===== src/rtl/receptor_display_spi.sv =====
// receptor_display_spi: SPI-slave model of the OLED display link.
// Oversamples io_sclk/io_sdin/io_cs/io_dc/io_reset in the clk domain, builds
// MSB-first bytes, tags each byte as command (dc=0) or data (dc=1) and gives
// each data byte its index within a frame.
//
// Pipeline from a raw io_sclk rise to rx_valid is four clk edges:
// sync flop 1, sync flop 2, registered rise detect, output register.
//
// Handshake: rx_valid, frame_done and frame_err are single-cycle pulses with
// no back-pressure. rx_byte/rx_dc/data_addr are valid in the rx_valid cycle
// and hold their values until the next byte or rst_n.
module receptor_display_spi #(
  parameter int FRAME_BYTES = 1024,
  parameter int ADDR_W      = 10
) (
  input  logic              clk,
  input  logic              rst_n,
  input  logic              io_sclk,
  input  logic              io_sdin,
  input  logic              io_cs,
  input  logic              io_dc,
  input  logic              io_reset,
  output logic [7:0]        rx_byte,
  output logic              rx_dc,
  output logic              rx_valid,
  output logic [ADDR_W-1:0] data_addr,
  output logic              frame_done,
  output logic              frame_err
);

  localparam logic [ADDR_W-1:0] LAST_ADDR = ADDR_W'(FRAME_BYTES - 1);

  typedef enum logic {IDLE = 1'b0, RECV = 1'b1} state_t;

  state_t state_q, state_d;

  logic [1:0] sclk_sync, sdin_sync, cs_sync, dc_sync, rst_sync;
  logic       sclk_s, sdin_s, cs_s, dc_s, disp_rst_n_s;
  logic       sclk_d, rise_r, bit_r, dc_r;
  logic [2:0] bit_cnt;
  logic [7:0] sr;
  logic [7:0] sr_next;
  logic [ADDR_W-1:0] addr_cnt;
  logic       take_bit, err_set;

  assign sclk_s       = sclk_sync[1];
  assign sdin_s       = sdin_sync[1];
  assign cs_s         = cs_sync[1];
  assign dc_s         = dc_sync[1];
  assign disp_rst_n_s = rst_sync[1];
  assign sr_next      = {sr[6:0], bit_r};

  // Two-flop synchronizers; reset to the link's idle levels.
  always_ff @(posedge clk or negedge rst_n) begin
    if (!rst_n) begin
      sclk_sync <= 2'b00;
      sdin_sync <= 2'b00;
      cs_sync   <= 2'b11;
      dc_sync   <= 2'b00;
      rst_sync  <= 2'b11;
    end else begin
      sclk_sync <= {sclk_sync[0], io_sclk};
      sdin_sync <= {sdin_sync[0], io_sdin};
      cs_sync   <= {cs_sync[0], io_cs};
      dc_sync   <= {dc_sync[0], io_dc};
      rst_sync  <= {rst_sync[0], io_reset};
    end
  end

  // Registered rise detect; sdin/dc are captured alongside so they stay aligned.
  always_ff @(posedge clk or negedge rst_n) begin
    if (!rst_n) begin
      sclk_d <= 1'b0;
      rise_r <= 1'b0;
      bit_r  <= 1'b0;
      dc_r   <= 1'b0;
    end else begin
      sclk_d <= sclk_s;
      rise_r <= sclk_s & ~sclk_d;
      if (sclk_s & ~sclk_d) begin
        bit_r <= sdin_s;
        dc_r  <= dc_s;
      end
    end
  end

  // FSM state register.
  always_ff @(posedge clk or negedge rst_n) begin
    if (!rst_n) state_q <= IDLE;
    else        state_q <= state_d;
  end

  // Next state and per-cycle control: display reset wins, then cs, then sclk.
  always_comb begin
    state_d  = state_q;
    take_bit = 1'b0;
    err_set  = 1'b0;
    case (state_q)
      IDLE: begin
        if (disp_rst_n_s && !cs_s) state_d = RECV;
      end
      RECV: begin
        if (!disp_rst_n_s) begin
          state_d = IDLE;
        end else if (cs_s) begin
          state_d = IDLE;
          err_set = (bit_cnt != 3'd0);
        end else begin
          take_bit = rise_r;
        end
      end
      default: state_d = IDLE;
    endcase
  end

  // Shift register, bit counter, frame address and output registers.
  always_ff @(posedge clk or negedge rst_n) begin
    if (!rst_n) begin
      bit_cnt    <= 3'd0;
      sr         <= 8'h00;
      addr_cnt   <= '0;
      rx_byte    <= 8'h00;
      rx_dc      <= 1'b0;
      rx_valid   <= 1'b0;
      data_addr  <= '0;
      frame_done <= 1'b0;
      frame_err  <= 1'b0;
    end else begin
      rx_valid   <= 1'b0;
      frame_done <= 1'b0;
      frame_err  <= err_set;
      if (!disp_rst_n_s) begin
        bit_cnt  <= 3'd0;
        addr_cnt <= '0;
      end else if (state_q == IDLE) begin
        bit_cnt <= 3'd0;
      end else if (err_set) begin
        bit_cnt <= 3'd0;
      end else if (take_bit) begin
        sr      <= sr_next;
        bit_cnt <= bit_cnt + 3'd1;
        if (bit_cnt == 3'd7) begin
          rx_byte  <= sr_next;
          rx_dc    <= dc_r;
          rx_valid <= 1'b1;
          if (dc_r) begin
            data_addr <= addr_cnt;
            if (addr_cnt == LAST_ADDR) begin
              frame_done <= 1'b1;
              addr_cnt   <= '0;
            end else begin
              addr_cnt <= addr_cnt + 1'b1;
            end
          end else begin
            data_addr <= '0;
          end
        end
      end
    end
  end

endmodule


===== config.mk =====
export PLATFORM = ihp-sg13g2
export DESIGN_NAME = receptor_display_spi
export DESIGN_NICKNAME = d
export VERILOG_FILES = /design/src/rtl/receptor_display_spi.sv
export SDC_FILE = /design/constraint.sdc
export NUM_CORES = 1
export LEC_CHECK = 0
export BUFFER_PORTS_ARGS = -buffer_cell sg13g2_buf_2
export CAP_MARGIN = 20
export CORE_MARGIN = 20
export CORE_UTILIZATION = 50
export CTS_BUF_LIST = sg13g2_buf_16
export DETAILED_ROUTE_END_ITERATION = 10
export PLACE_DENSITY = 0.73
export SKIP_LAST_GASP = 1
export SLEW_MARGIN = 5
export SYNTH_ARGS = -nofsm -noshare
export SYNTH_HDL_FRONTEND = slang
export SYNTH_SLANG_ARGS = --single-unit

===== constraint.sdc =====
create_clock -name clk -period 2.5 [get_ports clk]
set_input_delay 0 -clock clk [delete_from_list [all_inputs] [get_ports clk]]
set_output_delay 0 -clock clk [all_outputs]
set_load 0.02 [all_outputs]

==> flow_summary.toml, run 1 <==
[timing]
finalHoldWorstSlack_ns = 0.191
report.final.hold_viol_count = 0
worst_clock_skew_ns = 0.00443
fmax_mhz = 685
max-slew-margin-rel = 0.838
tightest_pin_transition_ns = 0.407
drv_fanout = 1
finalMaxSlewViolations = 0
layout_worst_path_cycle_share = 0.584
final.setup.tns_ns = 0
setup_viol = 0
rsz0062_at_grt = "false"
finalCriticalPeriod_ns = 1.46
fin_ws_ns = 1.04

[cts]
cts_root_buffer = "sg13g2_buf_16"
cts_tree = "built"
insertion_delay_ns = 0.21
cts-root-to-sink-buffers = 2
tritoncts.num_buffers = 17
clkTransAtPathRegs_ns = 0.02
cts.sinks = 57
htree_levels = 4

[run_status]
failing_checks = "max-fanout violations"
run_status = "finished with violations"

[critical_path]
timing.critical_path.max_delay_family = "simple AND/OR/NAND/NOR gates"
worstPathRequired_ns = 2.59
worst_path_most_repeated_cell = "sg13g2_buf_1"
path_cells = "nand3b_1 -> or3_1 -> buf_1 -> buf_1 -> nor3_1 -> mux2_1"
reg2reg_slack_ns = 1.04
crit_path_end_kind = "flop"
worst_setup_path_start_kind = "flop"
slowest_delay_ns = 0.24
worst_path_maximum_fanout = 8
critical_path_class = "flop to flop"
critical-path-slowest-cell = "sg13g2_nand3b_1"
timing.critical_path.arrival_ns = 1.55
critical_path.n_buffers_inverters = 2

[pwr]
vdd.ir_drop.worst_mv = 3.13
power.internal_mw = 2.26
clkPwrFrac = 0.504
p_comb_frac = 0.015
total_switching_power_uw = 369
power.density_cell_area_mw_per_mm2 = 493
swShare = 0.141
power_leakage_nw = 208
power.sequential.fraction = 0.481

[die]
tap_cells = 0
fp.dieW_um = 131
die_area_mm2 = 0.0172
initial_utilization = 0.526
io-pin-count = 29
fp.dieH_um = 131
design.core.area_mm2 = 0.00789
placementRows = 23

[route]
drc_violation_total_after_the_first_tritonroute_iteration = 58
total_wirelength_of_the_detailed_routed_design_um = 5600
remaining_drc_errors = 0
routed_via_density = 5.82
metal3WireLength_um = 2550
final_antenna_net_count = 0
wl_metal2_um = 3010
drt_pass1_iterations = 4
routed-via-count = 1454
metal4RoutedLength_um = 35
avgRoutedWirePerCell_um = 22.4

[yosys]
mapped_cells = 183
synth_nets = 190
post-synth-top-area-fraction = 0.673
avgSynthCellArea_um2 = 22.7
synth_most_common_cell = "sg13g2_dfrbpq_1"
synth_xor_xnor_area_share = 0.0105
synth.mux.area_fraction = 0.0962
synth_top_cell_by_area = "sg13g2_dfrbpq_1"
post_synthesis_simple_gate_area_fraction = 0.125
ys_types = 25
synth_flop_cell = "sg13g2_dfrbpq_1"
post_synth_most_frequent_cells = "57 x sg13g2_dfrbpq_1, 22 x sg13g2_mux2_1, 15 x sg13g2_inv_1, 15 x sg13g2_o21ai_1, 14 x sg13g2_nand3_1"
synth-seq-area-share = 0.673
largest_family_of_logic_cells_by_synthesized_area = "simple AND/OR/NAND/NOR gates"
syn-cell-area_mm2 = 0.00415
yosysWarnings = 1
synth.area.top_cells = "sg13g2_dfrbpq_1 67%, sg13g2_mux2_1 9.6%, sg13g2_o21ai_1 3.3%, sg13g2_nand3_1 3.1%, sg13g2_inv_1 2.0%"
synth_seq_cells = 57
synth_compound_area_frac = 0.0446

[grt]
grt_pass1_wl_um = 9110
grt_overflow_total = 0
grt_max_degree = 17
grt_antenna_before_repair = 0
via_count_of_the_first_global_routing_pass = 1540
grt_util_all_layers = 0.0488

[placement]
dpl_cell_area_mm2 = 0.00442
routabilityCongestion = 0.490
pre_cts_slack_ns = 1.04
post-dp-hpwl_um = 3920
buffer_ports.inserted = 28

[cells_and_area]
antenna_cells = 0
area_growth_pct = 28.3
finish.net_count = 252
post_route_cells_drive_above_1_share = 0.184
postLayoutCellArea_mm2 = 0.00533

[run]
maxCapViolations = 0

[min_path]
worst_hold_path_type = "flop to flop"
[power by group through the flow]
stage / registers (mW) / logic, mW / clock network [mW]
floorplan: 1.27 / 0.0171 / 0
global placement: 1.27 / 0.0336 / 0
detailed placement: 1.27 / 0.0347 / 0
CTS: 1.26 / 0.0405 / 1.34
global route: 1.26 / 0.0441 / 1.38
finish: 1.26 / 0.0400 / 1.32
[metrics by stage]
| step | utilization | std cells | power, mW |
|---|---|---|---|
| global placement | 0.560 | 220 | 1.30 |
| CTS | 0.675 | 250 | 2.64 |
| global route | 0.675 | 250 | 2.69 |
| floorplan | - | 183 | 1.29 |
| detailed placement | 0.560 | 220 | 1.31 |
| finish | 0.675 | 250 | 2.63 |
[area by class of cell]
| cell class | count | area [um^2] |
|---|---|---|
| clock buffer | 17 | 771 |
| clock inverter | 7 | 38.1 |
| fill | 344 | 2560 |
| inverter | 16 | 92.5 |
| multi-input combinational | 101 | 1150 |
| sequential | 57 | 2790 |
| timing repair buffer | 52 | 483 |
[worst register-to-register path, delay by kind of cell (launching register included)]
family	cells	stage delay (ns)
buffers and inverters	2	0.35
and+or+nand+nor	3	0.63
DFF	1	0.17
muxes	1	0.19
[registers in the layout, summed over array words and instances, names as in the netlist]
name and count:
frame_done 1, state_q 1, rx_valid 1, frame_err 1
sclk_d 1, rx_byte 8, cs_sync 2, sr 7
bit_cnt 3, dc_r 1, rise_r 1, addr_cnt 10
sclk_sync 2, data_addr 10, sdin_sync 2, dc_sync 2
rst_sync 2, bit_r 1, rx_dc 1
[cells in the final DEF, fill, tap and decap left out, types with 4 or more instances in the layout]
cell type	count
sg13g2_dfrbpq_1	57
sg13g2_nor3_1	5
sg13g2_dlygate4sd3_1	6
sg13g2_buf_2	28
sg13g2_nand3_1	14
sg13g2_buf_16	17
sg13g2_buf_1	18
sg13g2_mux2_1	22
sg13g2_nor2b_1	8
sg13g2_inv_1	22
sg13g2_nor2_1	11
sg13g2_nand2_1	4
sg13g2_a21oi_1	4
sg13g2_o21ai_1	15
sg13g2_nand4_1	4
[per-layer routing]
layer,vias to the layer above,global-route usage,part of all wire
Metal5,-,0,0
Metal4,0,0,0.0062
Metal3,9,0.0811,0.46
Metal1,800,-,-
Metal2,645,0.119,0.54
[repair_timing]
item                      CTS  global route
hold endpoints to repair    8             0
hold buffers                6             0
setup buffers               0             0
gates resized for setup     0             0
[worst paths after layout]
check	from	end	cells past startpoint
min	cs_sync[0]	cs_sync[1]	0
min in group asynchronous	rst_n	rst_sync[0]	2
min reg2reg	cs_sync[0]	cs_sync[1]	0
max in group asynchronous	rst_n	sclk_d	5
max reg2reg	rst_sync[1]	addr_cnt[4]	6
max	rst_sync[1]	addr_cnt[4]	6
[cells by family (layout without fill, tap and decap cells)]
family | Yosys count | after routing
AO/OA/AOI/OAI | 20 | 20
AND/OR/NAND/NOR | 56 | 56
buffers and inverters | 25 | 92
XOR/XNOR | 3 | 3
multiplexers | 22 | 22
flip-flops | 57 | 57
No activity file was read; power rests on OpenSTA's default activity.
==> run 2: changes to the inputs <==
ABC_AREA = 1   (was unset)
clock period = 1.5 ns   (was 2.5 ns; I/O delays follow)
==> run 2 against run 1 <==
Compared with the run above:
- the run still ends with max-fanout violations unresolved
- synthesized area decreased by 4.7%
- via count grew 3.7%
- synthesized cell count up 7.7%
- register-to-register slack got worse by 0.86 ns
- sequential cell count is the same
- critical endpoint is now addr_cnt[2]
- highest routed layer unchanged
==> flow_summary.toml, run 2 <==
[cts]
cts_repair_resize_count = 0
cts.sinks = 57
cts_root_buffer = "sg13g2_buf_16"
tritoncts.num_buffers = 17
cts_tree = "built"
htree_levels = 4
insertion_delay_ns = 0.21
cts-root-to-sink-buffers = 2
clkTransAtPathRegs_ns = 0.02

[timing]
final.setup.tns_ns = 0
report.final.hold_viol_count = 0
fmax_mhz = 756
setup_viol = 0
max-slew-margin-rel = 0.910
layout_worst_path_cycle_share = 0.882
worst_clock_skew_ns = 0.00575
finalMaxSlewViolations = 0
rsz0062_at_grt = "false"
finalCriticalPeriod_ns = 1.32
drv_fanout = 1
tightest_pin_transition_ns = 0.225

[route]
avgRoutedWirePerCell_um = 22.2
routed_via_density = 5.59
drc_violation_total_after_the_first_tritonroute_iteration = 42
drt_pass1_iterations = 4
routed-via-count = 1508
total_wirelength_of_the_detailed_routed_design_um = 5990
final_antenna_net_count = 0
remaining_drc_errors = 0

[placement]
buffer_ports.inserted = 28
post-dp-hpwl_um = 4300
routabilityCongestion = 0.487
placedCellCount = 239

[yosys]
synth_most_common_cell = "sg13g2_dfrbpq_1"
synth_top_cell_by_area = "sg13g2_dfrbpq_1"
synth.area.top_cells = "sg13g2_dfrbpq_1 71%, sg13g2_nand2_1 4.2%, sg13g2_o21ai_1 4.1%, sg13g2_nor2_1 3.9%, sg13g2_inv_1 3.7%"
synth_nets = 204
mapped_cells = 197
post-synth-top-area-fraction = 0.706
syn-cell-area_mm2 = 0.00396
ys_types = 18
yosysWarnings = 1
synth_flop_cell = "sg13g2_dfrbpq_1"
post_synth_most_frequent_cells = "57 x sg13g2_dfrbpq_1, 27 x sg13g2_inv_1, 23 x sg13g2_nand2_1"
avgSynthCellArea_um2 = 20.1
synth-seq-area-share = 0.706
synth_seq_cells = 57

[grt]
via_count_of_the_first_global_routing_pass = 1545
grt_max_degree = 17
grt_overflow_total = 0
grt_antenna_before_repair = 0
grt_util_all_layers = 0.0548
grt_pass1_wl_um = 9520

[cells_and_area]
final_common_cell = "sg13g2_dfrbpq_1"
area_growth_pct = 31.6
count_of_fill_cells_added_during_filler_insertion = 316
antenna_cells = 0
layoutNonFillerInstCount = 270
post_route_cells_drive_above_1_share = 0.185
most-common-layout-cells = "57 x sg13g2_dfrbpq_1, 34 x sg13g2_inv_1, 29 x sg13g2_buf_2"
largest_registers = "addr_cnt: 10 flops, data_addr: 10 flops, rx_byte: 8 flops"
finish.net_count = 272

[run]
maxCapViolations = 0

[critical_path]
worst_path_maximum_fanout = 7
worstPathRequired_ns = 1.57
crit_path_end_kind = "flop"
timing.critical_path.arrival_ns = 1.39
critical_path_class = "flop to flop"
r2r_cells = 8
reg2reg_slack_ns = 0.18
worst_setup_path_start_kind = "flop"

[die]
tap_cells = 0
fp.dieH_um = 129
io-pin-count = 29
initial_utilization = 0.539
placementRows = 22
die_area_mm2 = 0.0166
fp.dieW_um = 129
design.core.area_mm2 = 0.00734

[pwr]
power_leakage_nw = 178
power.density_cell_area_mw_per_mm2 = 842
vdd.ir_drop.worst_mv = 5.45

[run_status]
failing_checks = "max-fanout violations"
run_status = "finished with violations"

[min_path]
worst_hold_path_type = "primary input to async pin"
run 2: cell count changes after synthesis, moves of 8 or more:
cell / change
sg13g2_nor2_1: +10
sg13g2_nand3_1: -11
sg13g2_mux2_1: -18
sg13g2_nor3_1: +8
sg13g2_inv_1: +12
sg13g2_nand2_1: +19
run 2: timing repair:
item                                    in CTS  in global routing
endpoints found under the setup margin       0                  1
setup buffers                                0                  2
hold buffers                                 5                  0
hold endpoints to repair                     5                  0
run 2: cell families after synthesis:
family | after synthesis | synth area share
and+or+nand+nor | 74 | 0.154
muxes | 4 | 0.0183
AOI/OAI and AO/OA | 29 | 0.0702
DFF | 57 | 0.706
buffers and inverters | 33 | 0.0518
run 2: final timing paths:
| kind | start | to |
|---|---|---|
| setup / recovery | rst_sync[1] | addr_cnt[2] |
| hold / removal | rst_n | bit_r |
| setup reg to reg | rst_sync[1] | addr_cnt[2] |
| hold reg to reg | sdin_sync[0] | sdin_sync[1] |
| max in group asynchronous | rst_n | rx_dc |
| min in group clk | sdin_sync[0] | sdin_sync[1] |
run 2: routing by layer:
metal	wire length [um]	up-vias	GRT usage
Metal3	2580	19	0.0870
Metal4	77	0	0
Metal2	3340	667	0.138
Metal1	-	822	-
Metal5	0	-	0
run 2: cell type report:
class,instances,area (um^2),area share
sequential,57,2790,0.537
multi-input combinational,107,958,0.184
clock buffer,17,771,0.148
timing repair buffer,55,497,0.0955
inverter,27,147,0.0282
clock inverter,7,38.1,0.00732
run 2: power by group:
part	switching [mW]	total (mW)	internal [mW]
sequential	0.0128	2.11	2.10
clock	0.552	2.20	1.64
combinational	0.0418	0.0706	0.0288
total	0.607	4.38	3.77
run 2: worst max-delay path, cell delays in order, from the launching register on:
cell	delay, ns
sg13g2_dfrbpq_1	0.20
sg13g2_nor2_2	0.11
sg13g2_nand3_1	0.18
sg13g2_nor2_2	0.16
sg13g2_nand2_2	0.12
sg13g2_buf_1	0.17
sg13g2_nor2_1	0.11
sg13g2_nor2_1	0.05
sg13g2_nor3_1	0.09
run 2: per-stage QoR:
step	total power, mW	utilization	hold WS, ns	area, um^2	setup WS [ns]
global route	4.47	0.708	0.00640	5200	0.0336
global placement	2.19	0.585	0.0914	4300	0.248
finish	4.38	0.708	0.0170	5200	0.177
floorplan	2.15	-	0.0322	3960	0.404
CTS	4.41	0.707	0.00630	5190	0.131
detailed placement	2.19	0.585	0.0920	4300	0.152
==> run 3: changes to the inputs <==
ABC_AREA = unset   (was 1)
CORE_MARGIN = 17   (was 20)
CTS_CLUSTER_DIAMETER = 60   (was unset)
==> run 3 against run 2 <==
Compared with the run above:
- the flow still finishes with violations (max-fanout violations)
- first-iteration DRC count rose by 36%
- cell area increased by 3.2%
- sequential share of layout area down 1.7 points
- non-clock buffer count grew 3
- maximum frequency rose by 11%
- register-to-register slack gained 0.14 ns
- wire length decreased by 7.1%
- die area decreased by 5.8%
- sequential power is essentially flat
- sequential cell count unchanged
- total power shrank 0.28%
==> flow_summary.toml, run 3 (same netlist as run 1, synthesis figures left out) <==
[run_status]
run_status = "finished with violations"
failing_checks = "max-fanout violations"

[critical_path]
critical_path_class = "flop to flop"
cp-endpoint = "addr_cnt[2]"
path_cells = "nand3b_1 -> or3_1 -> buf_1 -> buf_1 -> or3_1 -> a21oi_1"
worst_setup_path_start_kind = "flop"
worst_path_maximum_fanout = 8
reg2reg_slack_ns = 0.31
worstPathRequired_ns = 1.58
crit_path_start = "rst_sync[1]"
slowest_delay_ns = 0.21
crit_path_end_kind = "flop"
r2r_cells = 6
startpoint_of_the_most_critical_register_to_register_path = "rst_sync[1]"
timing.critical_path.arrival_ns = 1.27
critical-path-slowest-cell = "sg13g2_or3_1"
reg2reg_to = "addr_cnt[2]"

[route]
routed_via_density = 5.54
total_wirelength_of_the_detailed_routed_design_um = 5570
routed-via-count = 1418
remaining_drc_errors = 0
final_antenna_net_count = 0
drc_violation_total_after_the_first_tritonroute_iteration = 57
drt_pass1_iterations = 4
avgRoutedWirePerCell_um = 21.7

[cts]
cts.sinks = 57
htree_levels = 4
clkTransAtPathRegs_ns = 0.02
insertion_delay_ns = 0.21
cts_tree = "built"
cts-root-to-sink-buffers = 2
setup_bufs_post_cts = 0
cts_root_buffer = "sg13g2_buf_16"
tritoncts.num_buffers = 17

[cells_and_area]
area_growth_pct = 29.4
finish.net_count = 258
count_of_fill_cells_added_during_filler_insertion = 326
most-common-layout-cells = "57 x sg13g2_dfrbpq_1, 30 x sg13g2_buf_2, 22 x sg13g2_inv_1, 22 x sg13g2_mux2_1, 22 x sg13g2_buf_1"
largest_registers = "addr_cnt: 10 flops, data_addr: 10 flops, rx_byte: 8 flops"
multi_input_area_mm2 = 0.00115
antenna_cells = 0
final_common_cell = "sg13g2_dfrbpq_1"
seq_area_mm2 = 0.00279
post_route_cells_drive_above_1_share = 0.188

[die]
io-pin-count = 29
tap_cells = 0
initial_utilization = 0.526
design.core.area_mm2 = 0.00789
fp.dieW_um = 125
die_area_mm2 = 0.0157
placementRows = 23
fp.dieH_um = 125

[timing]
finalMaxSlewViolations = 0
max-slew-margin-rel = 0.851
finalHoldWorstSlack_ns = 0.187
finalCriticalPeriod_ns = 1.19
fmax_mhz = 843
tightest_pin_transition_ns = 0.373
report.final.hold_viol_count = 0
final.setup.tns_ns = 0
setup_viol = 0
layout_worst_path_cycle_share = 0.791
drv_fanout = 1
rsz0062_at_grt = "false"
worst_clock_skew_ns = 0.00764

[min_path]
worst_hold_startpoint = "cs_sync[0]"
worst_hold_path_type = "flop to flop"

[pwr]
vdd.ir_drop.worst_mv = 5.82
power.internal_mw = 3.76
p_comb_frac = 0.015
power_leakage_nw = 209
clkPwrFrac = 0.503
power.density_cell_area_mw_per_mm2 = 813
total_switching_power_uw = 606
power.sequential.fraction = 0.482
swShare = 0.139

[grt]
grt_max_degree = 17
grt_util_all_layers = 0.0543
grt_overflow_total = 0
grt_antenna_before_repair = 0
grt_pass1_wl_um = 8910
via_count_of_the_first_global_routing_pass = 1434

[placement]
routabilityCongestion = 0.470
post-dp-hpwl_um = 3900
buffer_ports.inserted = 28

[run]
maxCapViolations = 0
==> run 3: changes by cell type in the layout (fill, tap and decap cells not counted), moves of 8 or more <==
cell / change
sg13g2_nand2_1: -19
sg13g2_nor2_1: -10
sg13g2_nand3_1: +11
sg13g2_inv_1: -12
sg13g2_nor3_1: -8
sg13g2_mux2_1: +18
==> run 3: worst min-delay path by stage <==
| stage | slack, ns | depth (start not counted) | end |
|---|---|---|---|
| floorplan | 0.03 | 0 | dc_sync[0] |
| global placement | 0.09 | 1 | dc_sync[0] |
| detailed placement | 0.09 | 1 | sdin_sync[0] |
| CTS | 0.19 | 0 | cs_sync[1] |
| global route | 0.17 | 0 | cs_sync[1] |
| finish | 0.19 | 0 | cs_sync[1] |
==> run 3: critical path: cells and delay by family (launching register included) <==
kind | cells | cell delay [ns]
flops | 1 | 0.19
compound gates | 1 | 0.07
buf+inv | 2 | 0.29
simple gates | 3 | 0.51
==> run 3: repair_timing <==
| action | 4_1_cts | 5_1_grt |
|---|---|---|
| hold endpoints to repair | 7 | 0 |
| hold buffers | 6 | 0 |
| resized for setup | 0 | 0 |
==> run 3: power groups by stage <==
| stage | Sequential [mW] | Clock (mW) | Combinational (mW) |
|---|---|---|---|
| 4_1_cts | 2.10 | 2.23 | 0.0673 |
| 2_1_floorplan | 2.11 | 0 | 0.0284 |
| 5_1_grt | 2.11 | 2.29 | 0.0737 |
| 3_5_place_dp | 2.12 | 0 | 0.0575 |
| 3_3_place_gp | 2.12 | 0 | 0.0565 |
| 6_report | 2.10 | 2.20 | 0.0660 |
==> run 3: area by class of cell <==
class / instances / share of cell area
timing repair buffer: 58 / 0.0986
sequential: 57 / 0.520
inverter: 16 / 0.0172
clock buffer: 17 / 0.144
clock inverter: 7 / 0.00709
multi-input combinational: 101 / 0.214
==> run 3: per-stage QoR <==
| stage | setup WS (ns) | instance area, um^2 | total power, mW | util | std cells |
|---|---|---|---|---|---|
| 4_1_cts | 0.310 | 5370 | 4.40 | 0.681 | 256 |
| 2_1_floorplan | 0.338 | 4150 | 2.14 | - | 183 |
| 5_1_grt | 0.226 | 5370 | 4.47 | 0.681 | 256 |
| 3_5_place_dp | 0.354 | 4470 | 2.18 | 0.566 | 226 |
| 6_report | 0.313 | 5370 | 4.37 | 0.681 | 256 |
| 3_3_place_gp | 0.381 | 4470 | 2.17 | 0.566 | 226 |
==> run 3: routing by layer <==
layer / routed length (um) / global-route usage / up-vias
Metal5: 0 / 0 / -
Metal4: 106 / 0 / 0
Metal3: 2360 / 0.0847 / 20
Metal2: 3100 / 0.139 / 590
Metal1: - / - / 808
